<file path="config.mk">
export PLATFORM = ihp-sg13g2
export DESIGN_NAME = ahbl_dffram_ctrl
export DESIGN_NICKNAME = d
export VERILOG_FILES = /design/src/rtl/ahbl_dffram_ctrl.sv
export SDC_FILE = /design/constraint.sdc
export NUM_CORES = 1
export LEC_CHECK = 0
export ABC_AREA = 1
export BUFFER_PORTS_ARGS = -buffer_cell sg13g2_buf_2
export CORE_ASPECT_RATIO = 1.5
export CORE_MARGIN = 22
export CORE_UTILIZATION = 53
export DETAILED_ROUTE_END_ITERATION = 8
export GPL_TIMING_DRIVEN = 1
export PLACE_DENSITY_LB_ADDON = 0.15
export RECOVER_POWER = 100
export SLEW_MARGIN = 20
export SYNTH_ARGS = -nofsm -noshare
export SYNTH_HDL_FRONTEND = slang
export SYNTH_SLANG_ARGS = --single-unit
</file>
<file path="constraint.sdc">
create_clock -name HCLK -period 2.75 [get_ports HCLK]
set_input_delay 0.6875 -clock HCLK [delete_from_list [all_inputs] [get_ports HCLK]]
set_output_delay 0.6875 -clock HCLK [all_outputs]
set_load 0.03 [all_outputs]
</file>
<file path="src/rtl/ahbl_dffram_ctrl.sv">
// rtl/ahbl_dffram_ctrl.sv - AHB-Lite subordinate front end for a single-port DFF RAM
module ahbl_dffram_ctrl #(
  parameter int DEPTH = 256,
  localparam int AW = $clog2(DEPTH)
) (
  input  logic          HCLK,
  input  logic          HRESET,
  input  logic          HSEL,
  input  logic [31:0]   HADDR,
  input  logic [1:0]    HTRANS,
  input  logic          HWRITE,
  input  logic [2:0]    HSIZE,
  input  logic          HREADY,
  input  logic [31:0]   HWDATA,
  output logic          HREADYOUT,
  output logic          HRESP,
  output logic [31:0]   HRDATA,
  output logic          SRAM_EN,
  output logic [3:0]    SRAM_WE,
  output logic [AW-1:0] SRAM_A,
  output logic [31:0]   SRAM_DI,
  input  logic [31:0]   SRAM_DO
);

  typedef enum logic [1:0] {ST_OKAY, ST_ERR1, ST_ERR2} state_e;

  state_e        state_q, state_d;

  logic          xfer, bad, err_ap, rd_ap, wr_ap;
  logic [3:0]    ap_lanes;
  logic [AW-1:0] ap_addr;

  // write data phase bookkeeping (address captured in the address phase)
  logic          wph_q;
  logic [AW-1:0] wa_q;
  logic [3:0]    wl_q;

  // one-entry write buffer used when a read address phase steals the port
  logic          buf_v_q, buf_v_d;
  logic [AW-1:0] buf_a_q, buf_a_d;
  logic [3:0]    buf_l_q, buf_l_d;
  logic [31:0]   buf_d_q, buf_d_d;

  // lanes of the read data phase that come from the buffer instead of the RAM
  logic [3:0]    fwd_m_q, fwd_m_d;
  logic [31:0]   fwd_d_q, fwd_d_d;

  // upper address bits alias by design and HTRANS[0] has no meaning here
  logic          unused_bits;
  assign unused_bits = ^{HADDR[31:AW+2], HTRANS[0]};

  assign xfer    = HSEL & HREADY & HTRANS[1];
  assign bad     = (HSIZE > 3'd2)
                 | ((HSIZE == 3'd1) & HADDR[0])
                 | ((HSIZE == 3'd2) & (|HADDR[1:0]));
  assign err_ap  = xfer & bad & ~HRESET;
  assign rd_ap   = xfer & ~bad & ~HWRITE & ~HRESET;
  assign wr_ap   = xfer & ~bad & HWRITE & ~HRESET;
  assign ap_addr = HADDR[AW+1:2];

  // byte lanes selected by the transfer size and low address bits
  always_comb begin
    ap_lanes = 4'b0000;
    case (HSIZE)
      3'd0:    ap_lanes = 4'b0001 << HADDR[1:0];
      3'd1:    ap_lanes = HADDR[1] ? 4'b1100 : 4'b0011;
      3'd2:    ap_lanes = 4'b1111;
      default: ap_lanes = 4'b0000;
    endcase
  end

  // error response state register
  always_ff @(posedge HCLK) begin
    if (HRESET) state_q <= ST_OKAY;
    else        state_q <= state_d;
  end

  // two-cycle ERROR sequence; a good transfer seen in ERR2 proceeds normally
  always_comb begin
    state_d   = state_q;
    HREADYOUT = 1'b1;
    HRESP     = 1'b0;
    case (state_q)
      ST_OKAY: begin
        if (err_ap) state_d = ST_ERR1;
      end
      ST_ERR1: begin
        HREADYOUT = 1'b0;
        HRESP     = 1'b1;
        state_d   = ST_ERR2;
      end
      ST_ERR2: begin
        HRESP   = 1'b1;
        state_d = err_ap ? ST_ERR1 : ST_OKAY;
      end
      default: state_d = ST_OKAY;
    endcase
  end

  // buffer fill/drain and forwarding capture for the next read data phase
  always_comb begin
    buf_v_d = buf_v_q;
    buf_a_d = buf_a_q;
    buf_l_d = buf_l_q;
    buf_d_d = buf_d_q;
    if (wph_q && rd_ap) begin
      buf_v_d = 1'b1;
      buf_a_d = wa_q;
      buf_l_d = wl_q;
      buf_d_d = HWDATA;
    end else if (!rd_ap && !wph_q) begin
      buf_v_d = 1'b0;
    end
    fwd_m_d = 4'b0000;
    fwd_d_d = buf_d_d;
    if (rd_ap && buf_v_d && (buf_a_d == ap_addr)) fwd_m_d = buf_l_d;
  end

  // SRAM port arbitration: read address, then direct write, then drain
  always_comb begin
    SRAM_EN = 1'b0;
    SRAM_WE = 4'b0000;
    SRAM_A  = ap_addr;
    SRAM_DI = HWDATA;
    if (!HRESET) begin
      if (rd_ap) begin
        SRAM_EN = 1'b1;
      end else if (wph_q) begin
        SRAM_EN = 1'b1;
        SRAM_WE = wl_q;
        SRAM_A  = wa_q;
      end else if (buf_v_q) begin
        SRAM_EN = 1'b1;
        SRAM_WE = buf_l_q;
        SRAM_A  = buf_a_q;
        SRAM_DI = buf_d_q;
      end
    end
  end

  // pipeline registers; reset drops any in-flight phase and buffered write
  always_ff @(posedge HCLK) begin
    if (HRESET) begin
      wph_q   <= 1'b0;
      wa_q    <= '0;
      wl_q    <= 4'b0000;
      buf_v_q <= 1'b0;
      buf_a_q <= '0;
      buf_l_q <= 4'b0000;
      buf_d_q <= 32'h0;
      fwd_m_q <= 4'b0000;
      fwd_d_q <= 32'h0;
    end else begin
      wph_q   <= wr_ap;
      if (wr_ap) begin
        wa_q <= ap_addr;
        wl_q <= ap_lanes;
      end
      buf_v_q <= buf_v_d;
      buf_a_q <= buf_a_d;
      buf_l_q <= buf_l_d;
      buf_d_q <= buf_d_d;
      fwd_m_q <= fwd_m_d;
      fwd_d_q <= fwd_d_d;
    end
  end

  // read data merges forwarded buffer lanes over the RAM output
  always_comb begin
    HRDATA = SRAM_DO;
    for (int i = 0; i < 4; i++) begin
      if (fwd_m_q[i]) HRDATA[8*i +: 8] = fwd_d_q[8*i +: 8];
    end
  end

  // a write address phase always drains the buffer, so these never overlap
  always_ff @(posedge HCLK) begin
    if (!HRESET) assert (!(wph_q && buf_v_q && !rd_ap));
  end

endmodule

</file>
# Word level (Yosys, flattened, before mapping)

Cells that the tools add are included.

Bits in registers: 64
Input port bits: 106
Logic and storage cells: 76
Output and inout bits: 79

Shifts and indexed selects: 1
Multiplexer cells: 31
Eq/ne operators: 6
Reduce and logical (&&, ||, !) cells: 11
$lt $le $gt $ge: 1
Bitwise gates (word level): 17

Operators by type and width:

| cell                | number |
|---|---|
| $mux 32             | 4 |
| $mux 8              | 9 |
| $mux 4              | 6 |
| $pmux 4 s3          | 1 |
| $and 1x1->1         | 11 |
| $mux 1              | 9 |
| $eq 8x8->1          | 1 |
| $pmux 2 s3          | 1 |
| $reduce_or 2->1     | 3 |
| $logic_and 1x1->1   | 4 |
| $not 1->1           | 4 |
| $shl 1x2->4 const A | 1 |
| $eq 3x1->1 const B  | 1 |
| $eq 3x2->1 const B  | 1 |
| $gt 3x2->1 const B  | 1 |
| $logic_not 3->1     | 1 |
| $eq 2x1->1 const B  | 1 |
| $eq 2x2->1 const B  | 1 |
| $logic_not 1->1     | 2 |
| $logic_not 2->1     | 1 |
| $mux 2              | 1 |
| $ne 2x2->1 const B  | 1 |
| $or 1x1->1          | 2 |

# Depth between registers and ports, before layout

Gate-level depths: netlist (run 1).

Depth after elaboration: 16
Gate-level depth with buffers: 14
Mapped depth without buffers: 13

# Least setup slack after synthesis (run 1)

Ideal clock, no wire load.

Path type: input port to output port
Start point: input HRESET
End point: output SRAM_A[0]
Arrival time: 1.844 ns
Buffers on the path: 4
Setup slack: 0.219 ns
Required time: 2.062 ns
Stages on the path: 12
Cell sequence: buf_8 -> inv_8 -> nand2_2 -> nor3_2 -> nor2b_2 -> buf_2 -> nor2_1 -> inv_1 -> nor3_1 -> buf_2 -> buf_2 -> a221oi_1

Longest elaborated chain between the ends: 4

RTL lines:

| what        | line | RTL |
|---|---|---|
| from (decl) | 7    | `input logic HRESET,` |
| $not 1->1   | 57   | `assign rd_ap = xfer & ~bad & ~HWRITE & ~HRESET;` |
| $and 1x1->1 | 57   |  |
| $mux 8      | 126  | `if (rd_ap) begin` |
| $mux 8 *    | 125  | `if (!HRESET) begin` |
| to (decl)   | 20   | `output logic [AW-1:0] SRAM_A,` |

Mark *: on every way between the ends. The rest lies on a longest branch, timed or not.

# Final worst setup path (run 1)

Start point: input HADDR[0]
End point: register wl_q[3]

Longest elaborated chain between the ends: 7
Elaborated cells on any way between the ends: 11
Classes of those cells: 1 x shift; 1 x mux; 8 x bitwise; 1 x reduce/logical

RTL lines:

| what                                           | line   | RTL |
|---|---|---|
| from (decl)                                    | 9      | `input logic [31:0] HADDR,` |
| $and 1x1->1 or $reduce_or 2->1 (tied branches) | 54, 55 |  |
| $or 1x1->1 or $and 1x1->1 (tied branches)      | 54, 55 |  |
| $or 1x1->1                                     | 55     | `\| ((HSIZE == 3'd2) & (\|HADDR[1:0]));` |
| $not 1->1                                      | 58     | `assign wr_ap = xfer & ~bad & HWRITE & ~HRESET;` |
| $and 1x1->1 (3 in a row)                       | 58     |  |
| to (signal assigned)                           | 157    | `wl_q <= ap_lanes;` |
| to (decl)                                      | 36     | `logic [3:0] wl_q;` |

Several ways; a longest one is shown, not always the timed one.
A chain may end at the register's enable or synchronous reset.

==> qor.yml, run 1 <==
cells_and_area:
  final_cell_mix: "buf_2, a21oi_1, nor2_1, dfrbpq_1, tiehi"
  layout_commonest_cell: "buf_2"
  final_util_pct: 75.3
  drive_gt1_share_pct: 25.1
  antenna_cells: 0
  area_growth_pct: 37.9
  num-nets-final: 904
setup_path:
  crit_path_max_fanout: 8
  rr_startpoint: "wph_q"
  crit_family: "buffers and inverters"
  start_kind: "primary input"
  critPathBufInv: 23
  worstSetupPathType: "primary input to flip-flop"
  critical-path-max-stage-delay_ns: 0.15
  endpoint_kind: "flip-flop"
  timing.critical_path.mode_cell: "buf_1"
  cp.required_ns: 2.96
  crit_slowest_cell: "buf_2"
  cp.arrival_ns: 2.89
  critPathLaunch: "HADDR[0]"
global_routing:
  antenna_found_initial: 0
  grt_max_degree: 17
  grtUsageTotal_pct: 9.51
  grt_pass1_wl_um: 26500
  grt_pass1_vias: 3959
  grt-ovfl-total: 0
sta:
  period_share_pct: 97.5
  drv_fanout: 1
  whs_ns: 0.305
  max_clock_freq_mhz: 373
  drv_slew: 0
  period_needed_ns: 2.68
  maxSlewHeadroom_pct: 88.8
  worst_slew_pin_slew_ns: 0.280
  hold_violations: 0
  fin_worst_skew_ns: 0.00509
  final-setup-viol-count: 0
  fin_ws_ns: 0.0701
synth:
  ys_seq_elements: 64
  ys.flop_type: "dfrbpq_1"
  synth_area_leaders: "dfrbpq_1, a21oi_1, nor2_1"
  synth_top_area_share_pct: 45.5
  syn_area_um2: 6880
  ys_seq_area_share_pct: 45.5
  avgSynthCellArea_um2: 13.2
  ys_types: 26
  syn_inst: 520
  synth_largest_area_cell: "dfrbpq_1"
  ys_warn_count: 1
power:
  switching_power_mw: 0.390
  p_int_mw: 1.78
  irDropWorstVdd_uv: 1950
  power.density_nw_per_um2: 229
  power_frac_clock_pct: 31.6
  pwr-share-comb_pct: 10.3
  p_sw_share_pct: 17.9
  leakage_nw: 243
  pwr-share-seq_pct: 58.1
clock_tree:
  clock-sinks: 64
  cts_buffers: 17
  clock_latency_ns: 0.33
  cts_tree: "built"
  path_clk_slew_ns: 0.03
  htreeDepth: 4
  clk_path_buf_depth: 2
  clockRootBuffer: "buf_4"
floorplan:
  core_um2: 12600
  n_tap_cell: 0
  die_w_um: 137
  rows: 36
  die_y_um: 184
  start_util_pct: 54.6
  ioPinCount: 185
  dieArea_um2: 25200
routing:
  first_iter_violations: 252
  vias: 4286
  ant_nets: 0
  drc_errors: 0
  first_pass_iters: 5
  wl_per_cell_um: 22.4
  via_per_inst: 5.38
  drt_wl_total_um: 17900
run_status:
  violations: "max-fanout violations"
  status: "complete, but fails checks"
place:
  hpwl_um: 14700
  post-place-ws_ns: -0.0867
  portBuffers: 161
  gp_congestion: 0.623
hold_path:
  hp-start: "state_q[0]"
  min_path_type: "flip-flop to flip-flop"
run:
  cap_violations: 0
synth_stat cells, types with 5 or more instances:
cell type / instances
o21ai_1: 55
nor2_1: 90
a221oi_1: 5
nor3_1: 8
nand2_1: 45
a21oi_1: 114
dfrbpq_1: 64
buf_2: 9
nand3_1: 18
inv_1: 60
buf_1: 25
worst reg2reg max path: stages (launching register included):
cell      delay [ns]
dfrbpq_1        0.24
buf_1           0.21
nand2_2         0.17
buf_1           0.14
nand2_1         0.08
nand2_1         0.06
nand2b_1        0.04
nand2_1         0.06
nor2_1          0.07
nand3_1         0.18
nor3_1          0.14
layer usage:
layer | global-route usage, % | routed length, µm | part of all wire [%]
Metal5 | 0 | 33 | 0.18
Metal2 | 27.0 | 10200 | 57
Metal4 | 0.113 | 770 | 4.3
Metal3 | 12.9 | 6880 | 39
cells by family after synthesis:
family,Yosys count,share of synthesized area [%]
other cells,1,0.105
buf+inv,99,9.83
compound gates,174,23.3
flops,64,45.5
simple gates,178,20.3
xor+xnor,4,0.843
layout make-up:
cell class / instances / area (µm²)
clock buffers: 17 / 392
tie cells: 64 / 464
flip-flops and latches: 64 / 3140
repair buffers: 233 / 2070
inverters: 62 / 354
multi-input cells: 356 / 3080
fillers: 637 / 3110
worst paths after layout:
kind	slack [ns]	cells past startpoint	end
min	0.30	1	state_q[0]
min reg2reg	0.30	1	state_q[0]
max	0.07	28	wl_q[3]
max reg2reg	1.20	10	fwd_m_q[2]
repair_timing:
action | CTS | global route
setup endpoints to repair | 6 | 25
resized for setup | 1 | 9
hold buffers | 0 | 0
pin swaps | 0 | 2
setup buffers | 2 | 19
power by group through the flow:
stage | registers (mW) | logic [mW] | clock network [mW]
detailed placement | 1.28 | 0.217 | 0
CTS | 1.26 | 0.218 | 0.697
global placement | 1.28 | 0.212 | 0
global route | 1.26 | 0.243 | 0.735
floorplan | 1.28 | 0.116 | 0
finish | 1.26 | 0.225 | 0.687
sequential cells by signal, indices dropped and copies added (netlist names):
signal	count
wl_q	4
state_q	2
buf_l_q	4
buf_a_q	8
wph_q	1
fwd_m_q	4
buf_v_q	1
fwd_d_q	32
wa_q	8
per-stage QoR:
stage | instances | power [mW] | TNS, ns | area, µm²
2_1_floorplan | 583 | 1.39 | 0 | 7340
3_3_place_gp | 757 | 1.49 | 0 | 8900
3_5_place_dp | 758 | 1.49 | -0.433 | 8910
4_1_cts | 777 | 2.18 | 0 | 9320
5_1_grt | 796 | 2.24 | -0.374 | 9490
6_report | 796 | 2.17 | 0 | 9490
Note: power is estimated with default switching activity, not from simulation.
==> run 2, diff against run 1 <==
--- a/config.mk
+++ b/config.mk
@@ -9,9 +9,10 @@
 export BUFFER_PORTS_ARGS = -buffer_cell sg13g2_buf_2
 export CORE_ASPECT_RATIO = 1.5
 export CORE_MARGIN = 22
-export CORE_UTILIZATION = 53
+export CORE_UTILIZATION = 45
 export DETAILED_ROUTE_END_ITERATION = 8
 export GPL_TIMING_DRIVEN = 1
+export HOLD_SLACK_MARGIN = 0.05
 export PLACE_DENSITY_LB_ADDON = 0.15
 export RECOVER_POWER = 100
 export SLEW_MARGIN = 20
==> constraint.sdc (replaced) <==
create_clock -name HCLK -period 2.22 [get_ports HCLK]
set_input_delay 0.555 -clock HCLK [delete_from_list [all_inputs] [get_ports HCLK]]
set_output_delay 0.555 -clock HCLK [all_outputs]
set_load 0.03 [all_outputs]
==> run 2 against run 1 <==
- the run ends with max-fanout violations, negative setup slack unresolved
- sequential power grew 25%
- clock power grew 120%
- via count up 3.8%
- largest cell class is now multi-input combinational cells
- final cell count up 3.4%
- largest power group unchanged
- die area grew 13%
- clock skew about the same
- count of clock-buffer cells in the layout is the same
- routed wire length increased by 7.5%
- first-iteration DRC count is 7.5% higher
- critical path depth down 13
- core utilization is 0.41 points higher
- register-to-register slack lost 0.37 ns
==> qor.yml, run 2 (synthesis gave the netlist of run 1 again) <==
place:
  dp_cells: 779
  placed_area_um2: 9160
  gp_congestion: 0.610
  hpwl_um: 14800
  portBuffers: 161
  post-place-ws_ns: -0.0824
cells_and_area:
  antenna_cells: 0
  final_cells: 823
  num-nets-final: 931
  final_cell_mix: "buf_2, a21oi_1, buf_1, dfrbpq_1, tiehi"
  regMostFlops: "fwd_d_q"
  reg_top3: "fwd_d_q (32), buf_a_q (8), wa_q (8)"
  area_growth_pct: 63.5
  drive_gt1_share_pct: 34.3
  fillers: 657
  layout_commonest_cell: "buf_2"
  post-route-cell-area_um2: 11300
  largest_register_ffs: 32
global_routing:
  grt_pass1_vias: 4051
  use_metal4_pct: 0
  grtUsageTotal_pct: 8.55
  grt-ovfl-total: 0
  grt_max_degree: 17
  grt_busiest_layer: "Metal2"
  grt_pass1_wl_um: 27100
  use_metal3_pct: 12.2
  antenna_found_initial: 0
  grtUsagemetal2_pct: 23.4
run_status:
  violations: "max-fanout violations, negative setup slack"
  status: "complete, but fails checks"
clock_tree:
  clockRootBuffer: "buf_8"
  clk_path_buf_depth: 2
  cts_tree: "built"
  clock-sinks: 64
  path_clk_slew_ns: 0.03
  cts_hold_buf: 0
  cts_buffers: 17
  htreeDepth: 4
  clock_latency_ns: 0.29
routing:
  first_pass_iters: 5
  first_iter_violations: 271
  vias: 4447
  via_per_inst: 5.40
  drt_wl_total_um: 19200
  wl_per_cell_um: 23.3
  ant_nets: 0
  drc_errors: 0
power:
  irDropWorstVdd_uv: 4300
  leakage_nw: 332
  power.density_nw_per_um2: 301
  total_power_mw: 3.39
floorplan:
  ioPinCount: 185
  core_um2: 14900
  dieArea_um2: 28300
  start_util_pct: 46.3
  rows: 39
  die_w_um: 145
  n_tap_cell: 0
  die_y_um: 195
sta:
  rsz0062_at_grt: "yes"
  tns_ns: -0.715
  drv_fanout: 1
  period_share_pct: 103
  fin_ws_ns: -0.0596
  max_clock_freq_mhz: 439
  period_needed_ns: 2.28
  hold_violations: 0
  maxSlewHeadroom_pct: 91.1
  drv_slew: 0
  fin_worst_skew_ns: 0.00485
  worst_slew_pin_slew_ns: 0.223
  final-setup-viol-count: 28
setup_path:
  endpoint_kind: "output port"
  cp.arrival_ns: 1.72
  crit_path_max_fanout: 5
  worstSetupPathType: "primary input to output port"
  cp.required_ns: 1.66
  start_kind: "primary input"
  reg2reg_depth: 7
run:
  cap_violations: 0
hold_path:
  min_path_type: "flip-flop to flip-flop"
  hold_path_depth: 1
## run 2: changes by cell type in the layout (fill, tap and decap cells not counted), moves of 10 or more
cell,change
buf_2,-30
a21oi_1,-29
a21oi_2,+29
nor2_1,-27
nor2_2,+27
buf_16,+25
buf_8,+23
buf_1,+10
## run 2: where the power goes
group	total, mW	switching (mW)	internal (mW)
clock network	1.48	0.400	1.08
registers	1.57	0.00118	1.57
logic	0.342	0.189	0.153
## run 2: final cells by class
type	count	area, µm²	share of cell area, %
Multi-Input combinational cell	356	3350	29.8
Timing Repair Buffer	260	3180	28.2
Sequential cell	64	3140	27.9
Clock buffer	17	749	6.66
Tie cell	64	464	4.13
Inverter	62	376	3.34
## run 2: worst max-delay path, cell delays in order
cell     delay (ns)
buf_2          0.07
inv_4          0.03
nand2_2        0.04
nand3_1        0.12
nand2_2        0.07
nor2b_2        0.05
nor2_2         0.06
inv_2          0.04
nor3_2         0.14
buf_2          0.12
buf_8          0.09
buf_8          0.08
nor2_1         0.03
a21oi_1        0.07
buf_2          0.13
## run 2: timing repair
item	CTS	global route
setup endpoints to repair	29	55
hold endpoints to repair	0	0
setup buffers	20	13
gates resized for setup	10	156
pin swaps	5	10
## run 2: worst paths after layout
| check | start | endpoint | slack [ns] |
|---|---|---|---|
| setup / recovery | HADDR[0] | SRAM_DI[20] | -0.06 |
| hold / removal | state_q[0] | state_q[0] | 0.28 |
| setup reg to reg | wph_q | fwd_m_q[0] | 0.83 |
| hold reg to reg | state_q[0] | state_q[0] | 0.28 |
## run 2: layer usage
metal   vias up  share of wire, %  routed length [µm]
Metal3      132                40                7600
Metal1     2302                 -                   -
Metal5        -                 0                   0
Metal4        0               4.1                 796
Metal2     2013                56               10800
## run 2: per-stage QoR
step           hold WS (ns)  utilization [%]
6_report              0.280             75.7
5_1_grt               0.307             75.7
4_1_cts               0.280             67.9
3_5_place_dp          0.272             61.7
3_3_place_gp          0.269             61.7
2_1_floorplan         0.256                -
==> run 3, diff against run 2 <==
--- a/config.mk
+++ b/config.mk
@@ -9,7 +9,7 @@
 export BUFFER_PORTS_ARGS = -buffer_cell sg13g2_buf_2
 export CORE_ASPECT_RATIO = 1.5
 export CORE_MARGIN = 22
-export CORE_UTILIZATION = 45
+export CORE_UTILIZATION = 50
 export DETAILED_ROUTE_END_ITERATION = 8
 export GPL_TIMING_DRIVEN = 1
 export HOLD_SLACK_MARGIN = 0.05
==> constraint.sdc (replaced) <==
create_clock -name HCLK -period 2.2 [get_ports HCLK]
set_input_delay 0.55 -clock HCLK [delete_from_list [all_inputs] [get_ports HCLK]]
set_output_delay 0.55 -clock HCLK [all_outputs]
set_load 0.03 [all_outputs]
==> run 3 against run 2 <==
- the run still ends with max-fanout violations, negative setup slack unresolved
- final cell count decreased by 3.0%
- die area decreased by 7.4%
- first-iteration DRC count increased by 3.3%
- critical endpoint is now SRAM_DI[26]
- routed wire length increased by 3.9%
==> qor.yml, run 3 (synthesis gave the netlist of run 1 again) <==
run_status:
  status: "complete, but fails checks"
  violations: "max-fanout violations, negative setup slack"
power:
  irDropWorstVdd_uv: 5220
  p_sw_share_pct: 17.4
  total_power_mw: 3.40
  power_frac_clock_pct: 43.7
  pwr-share-comb_pct: 9.8
  p_int_mw: 2.81
  switching_power_mw: 0.590
  power.density_nw_per_um2: 317
  leakage_nw: 266
  pwr-share-seq_pct: 46.5
clock_tree:
  htreeDepth: 4
  path_clk_slew_ns: 0.03
  cts_buffers: 17
  clock-sinks: 64
  clockRootBuffer: "buf_8"
  clock_latency_ns: 0.29
  clk_path_buf_depth: 2
  cts_tree: "built"
routing:
  drt_wl_total_um: 19900
  drt-metal2-wl_um: 11500
  drc_errors: 0
  ant_nets: 0
  vias: 4391
  route.metal3.wl_um: 7580
  wl_metal4_um: 842
  via_per_inst: 5.50
  wl_per_cell_um: 25.0
  first_iter_violations: 280
  first_pass_iters: 4
setup_path:
  crit_path_max_fanout: 7
  worstSetupPathType: "primary input to output port"
  cp.arrival_ns: 1.69
  endpoint_kind: "output port"
  start_kind: "primary input"
  cp.required_ns: 1.65
global_routing:
  grt_pass1_vias: 3983
  antenna_found_initial: 0
  grtUsageTotal_pct: 9.28
  grt_max_degree: 17
  grt-ovfl-total: 0
  grt_pass1_wl_um: 27100
sta:
  fin_ws_ns: -0.0384
  fin_worst_skew_ns: 0.00636
  maxSlewHeadroom_pct: 86.9
  max_clock_freq_mhz: 447
  drv_slew: 0
  rsz0062_at_grt: "yes"
  period_share_pct: 102
  worst_slew_pin_slew_ns: 0.329
  final-setup-viol-count: 27
  whs_ns: 0.281
  period_needed_ns: 2.24
  drv_fanout: 1
  hold_violations: 0
cells_and_area:
  num-nets-final: 906
  drive_gt1_share_pct: 32.5
  final_cell_mix: "buf_2, a21oi_1, nor2_1, dfrbpq_1, tiehi"
  regMostFlops: "fwd_d_q"
  post-route-cell-area_um2: 10700
  final_cells: 798
  largest_register_ffs: 32
  layout_commonest_cell: "buf_2"
  antenna_cells: 0
  reg_top3: "fwd_d_q (32), buf_a_q (8), wa_q (8)"
  area_growth_pct: 55.9
hold_path:
  min_path_type: "flip-flop to flip-flop"
floorplan:
  n_tap_cell: 0
  rows: 37
  start_util_pct: 51.5
  ioPinCount: 185
  core_um2: 13400
  dieArea_um2: 26200
  die_y_um: 188
  die_w_um: 140
place:
  portBuffers: 161
  post-place-ws_ns: -0.0667
  hpwl_um: 14900
  placed_area_um2: 9040
  dp_cells: 775
  gp_congestion: 0.635
run:
  cap_violations: 0
-- run 3: final cells by class --
type                    instances  area (µm²)
inverters                      62         361
repair buffers                235        2740
flip-flops and latches         64        3140
fillers                       530        2630
multi-input cells             356        3280
clock buffers                  17         749
tie cells                      64         464
-- run 3: layer usage --
metal   GRT usage (%)  vias to the layer above  share of wire (%)
Metal1              -                     2260                  -
Metal2           25.2                     1973                 58
Metal3           13.2                      158                 38
Metal4         0.0876                        0                4.2
Metal5              0                        -                  0
-- run 3: stage by stage --
stage,TNS [ns],utilization [%]
3_5_place_dp,-0.586,67.7
2_1_floorplan,0,-
5_1_grt,-3.66,80.3
3_3_place_gp,-0.0726,67.7
6_report,-0.344,80.3
4_1_cts,-0.0436,74.6
-- run 3: power groups by stage --
stage / combinational, mW / clock [mW] / sequential [mW]
2_1_floorplan: 0.148 / 0 / 1.59
3_3_place_gp: 0.271 / 0 / 1.59
3_5_place_dp: 0.277 / 0 / 1.59
4_1_cts: 0.280 / 1.50 / 1.58
5_1_grt: 0.355 / 1.55 / 1.58
6_report: 0.333 / 1.48 / 1.58
-- run 3: final timing paths --
check           endpoint  cells past startpoint  slack, ns       start
min reg2reg   state_q[0]                      1       0.28  state_q[0]
max reg2reg   fwd_m_q[0]                      7       0.82       wph_q
max          SRAM_DI[26]                     13      -0.04    HSIZE[2]
min           state_q[0]                      1       0.28  state_q[0]
-- run 3: what timing repair did --
action	CTS	global route
setup buffers	3	3
hold buffers	0	0
pin swaps	3	4
gates resized for setup	20	107
setup endpoints to repair	32	43
cloned	0	0
-- run 3: worst max-delay path: stages --
cell     delay, ns
buf_16        0.06
nor2_2        0.08
nand3_1       0.12
nand2_2       0.06
nor2b_2       0.05
nor2_2        0.06
inv_2         0.05
nor3_2        0.15
buf_8         0.17
buf_16        0.10
nor2_2        0.04
a21oi_2       0.09
buf_8         0.10
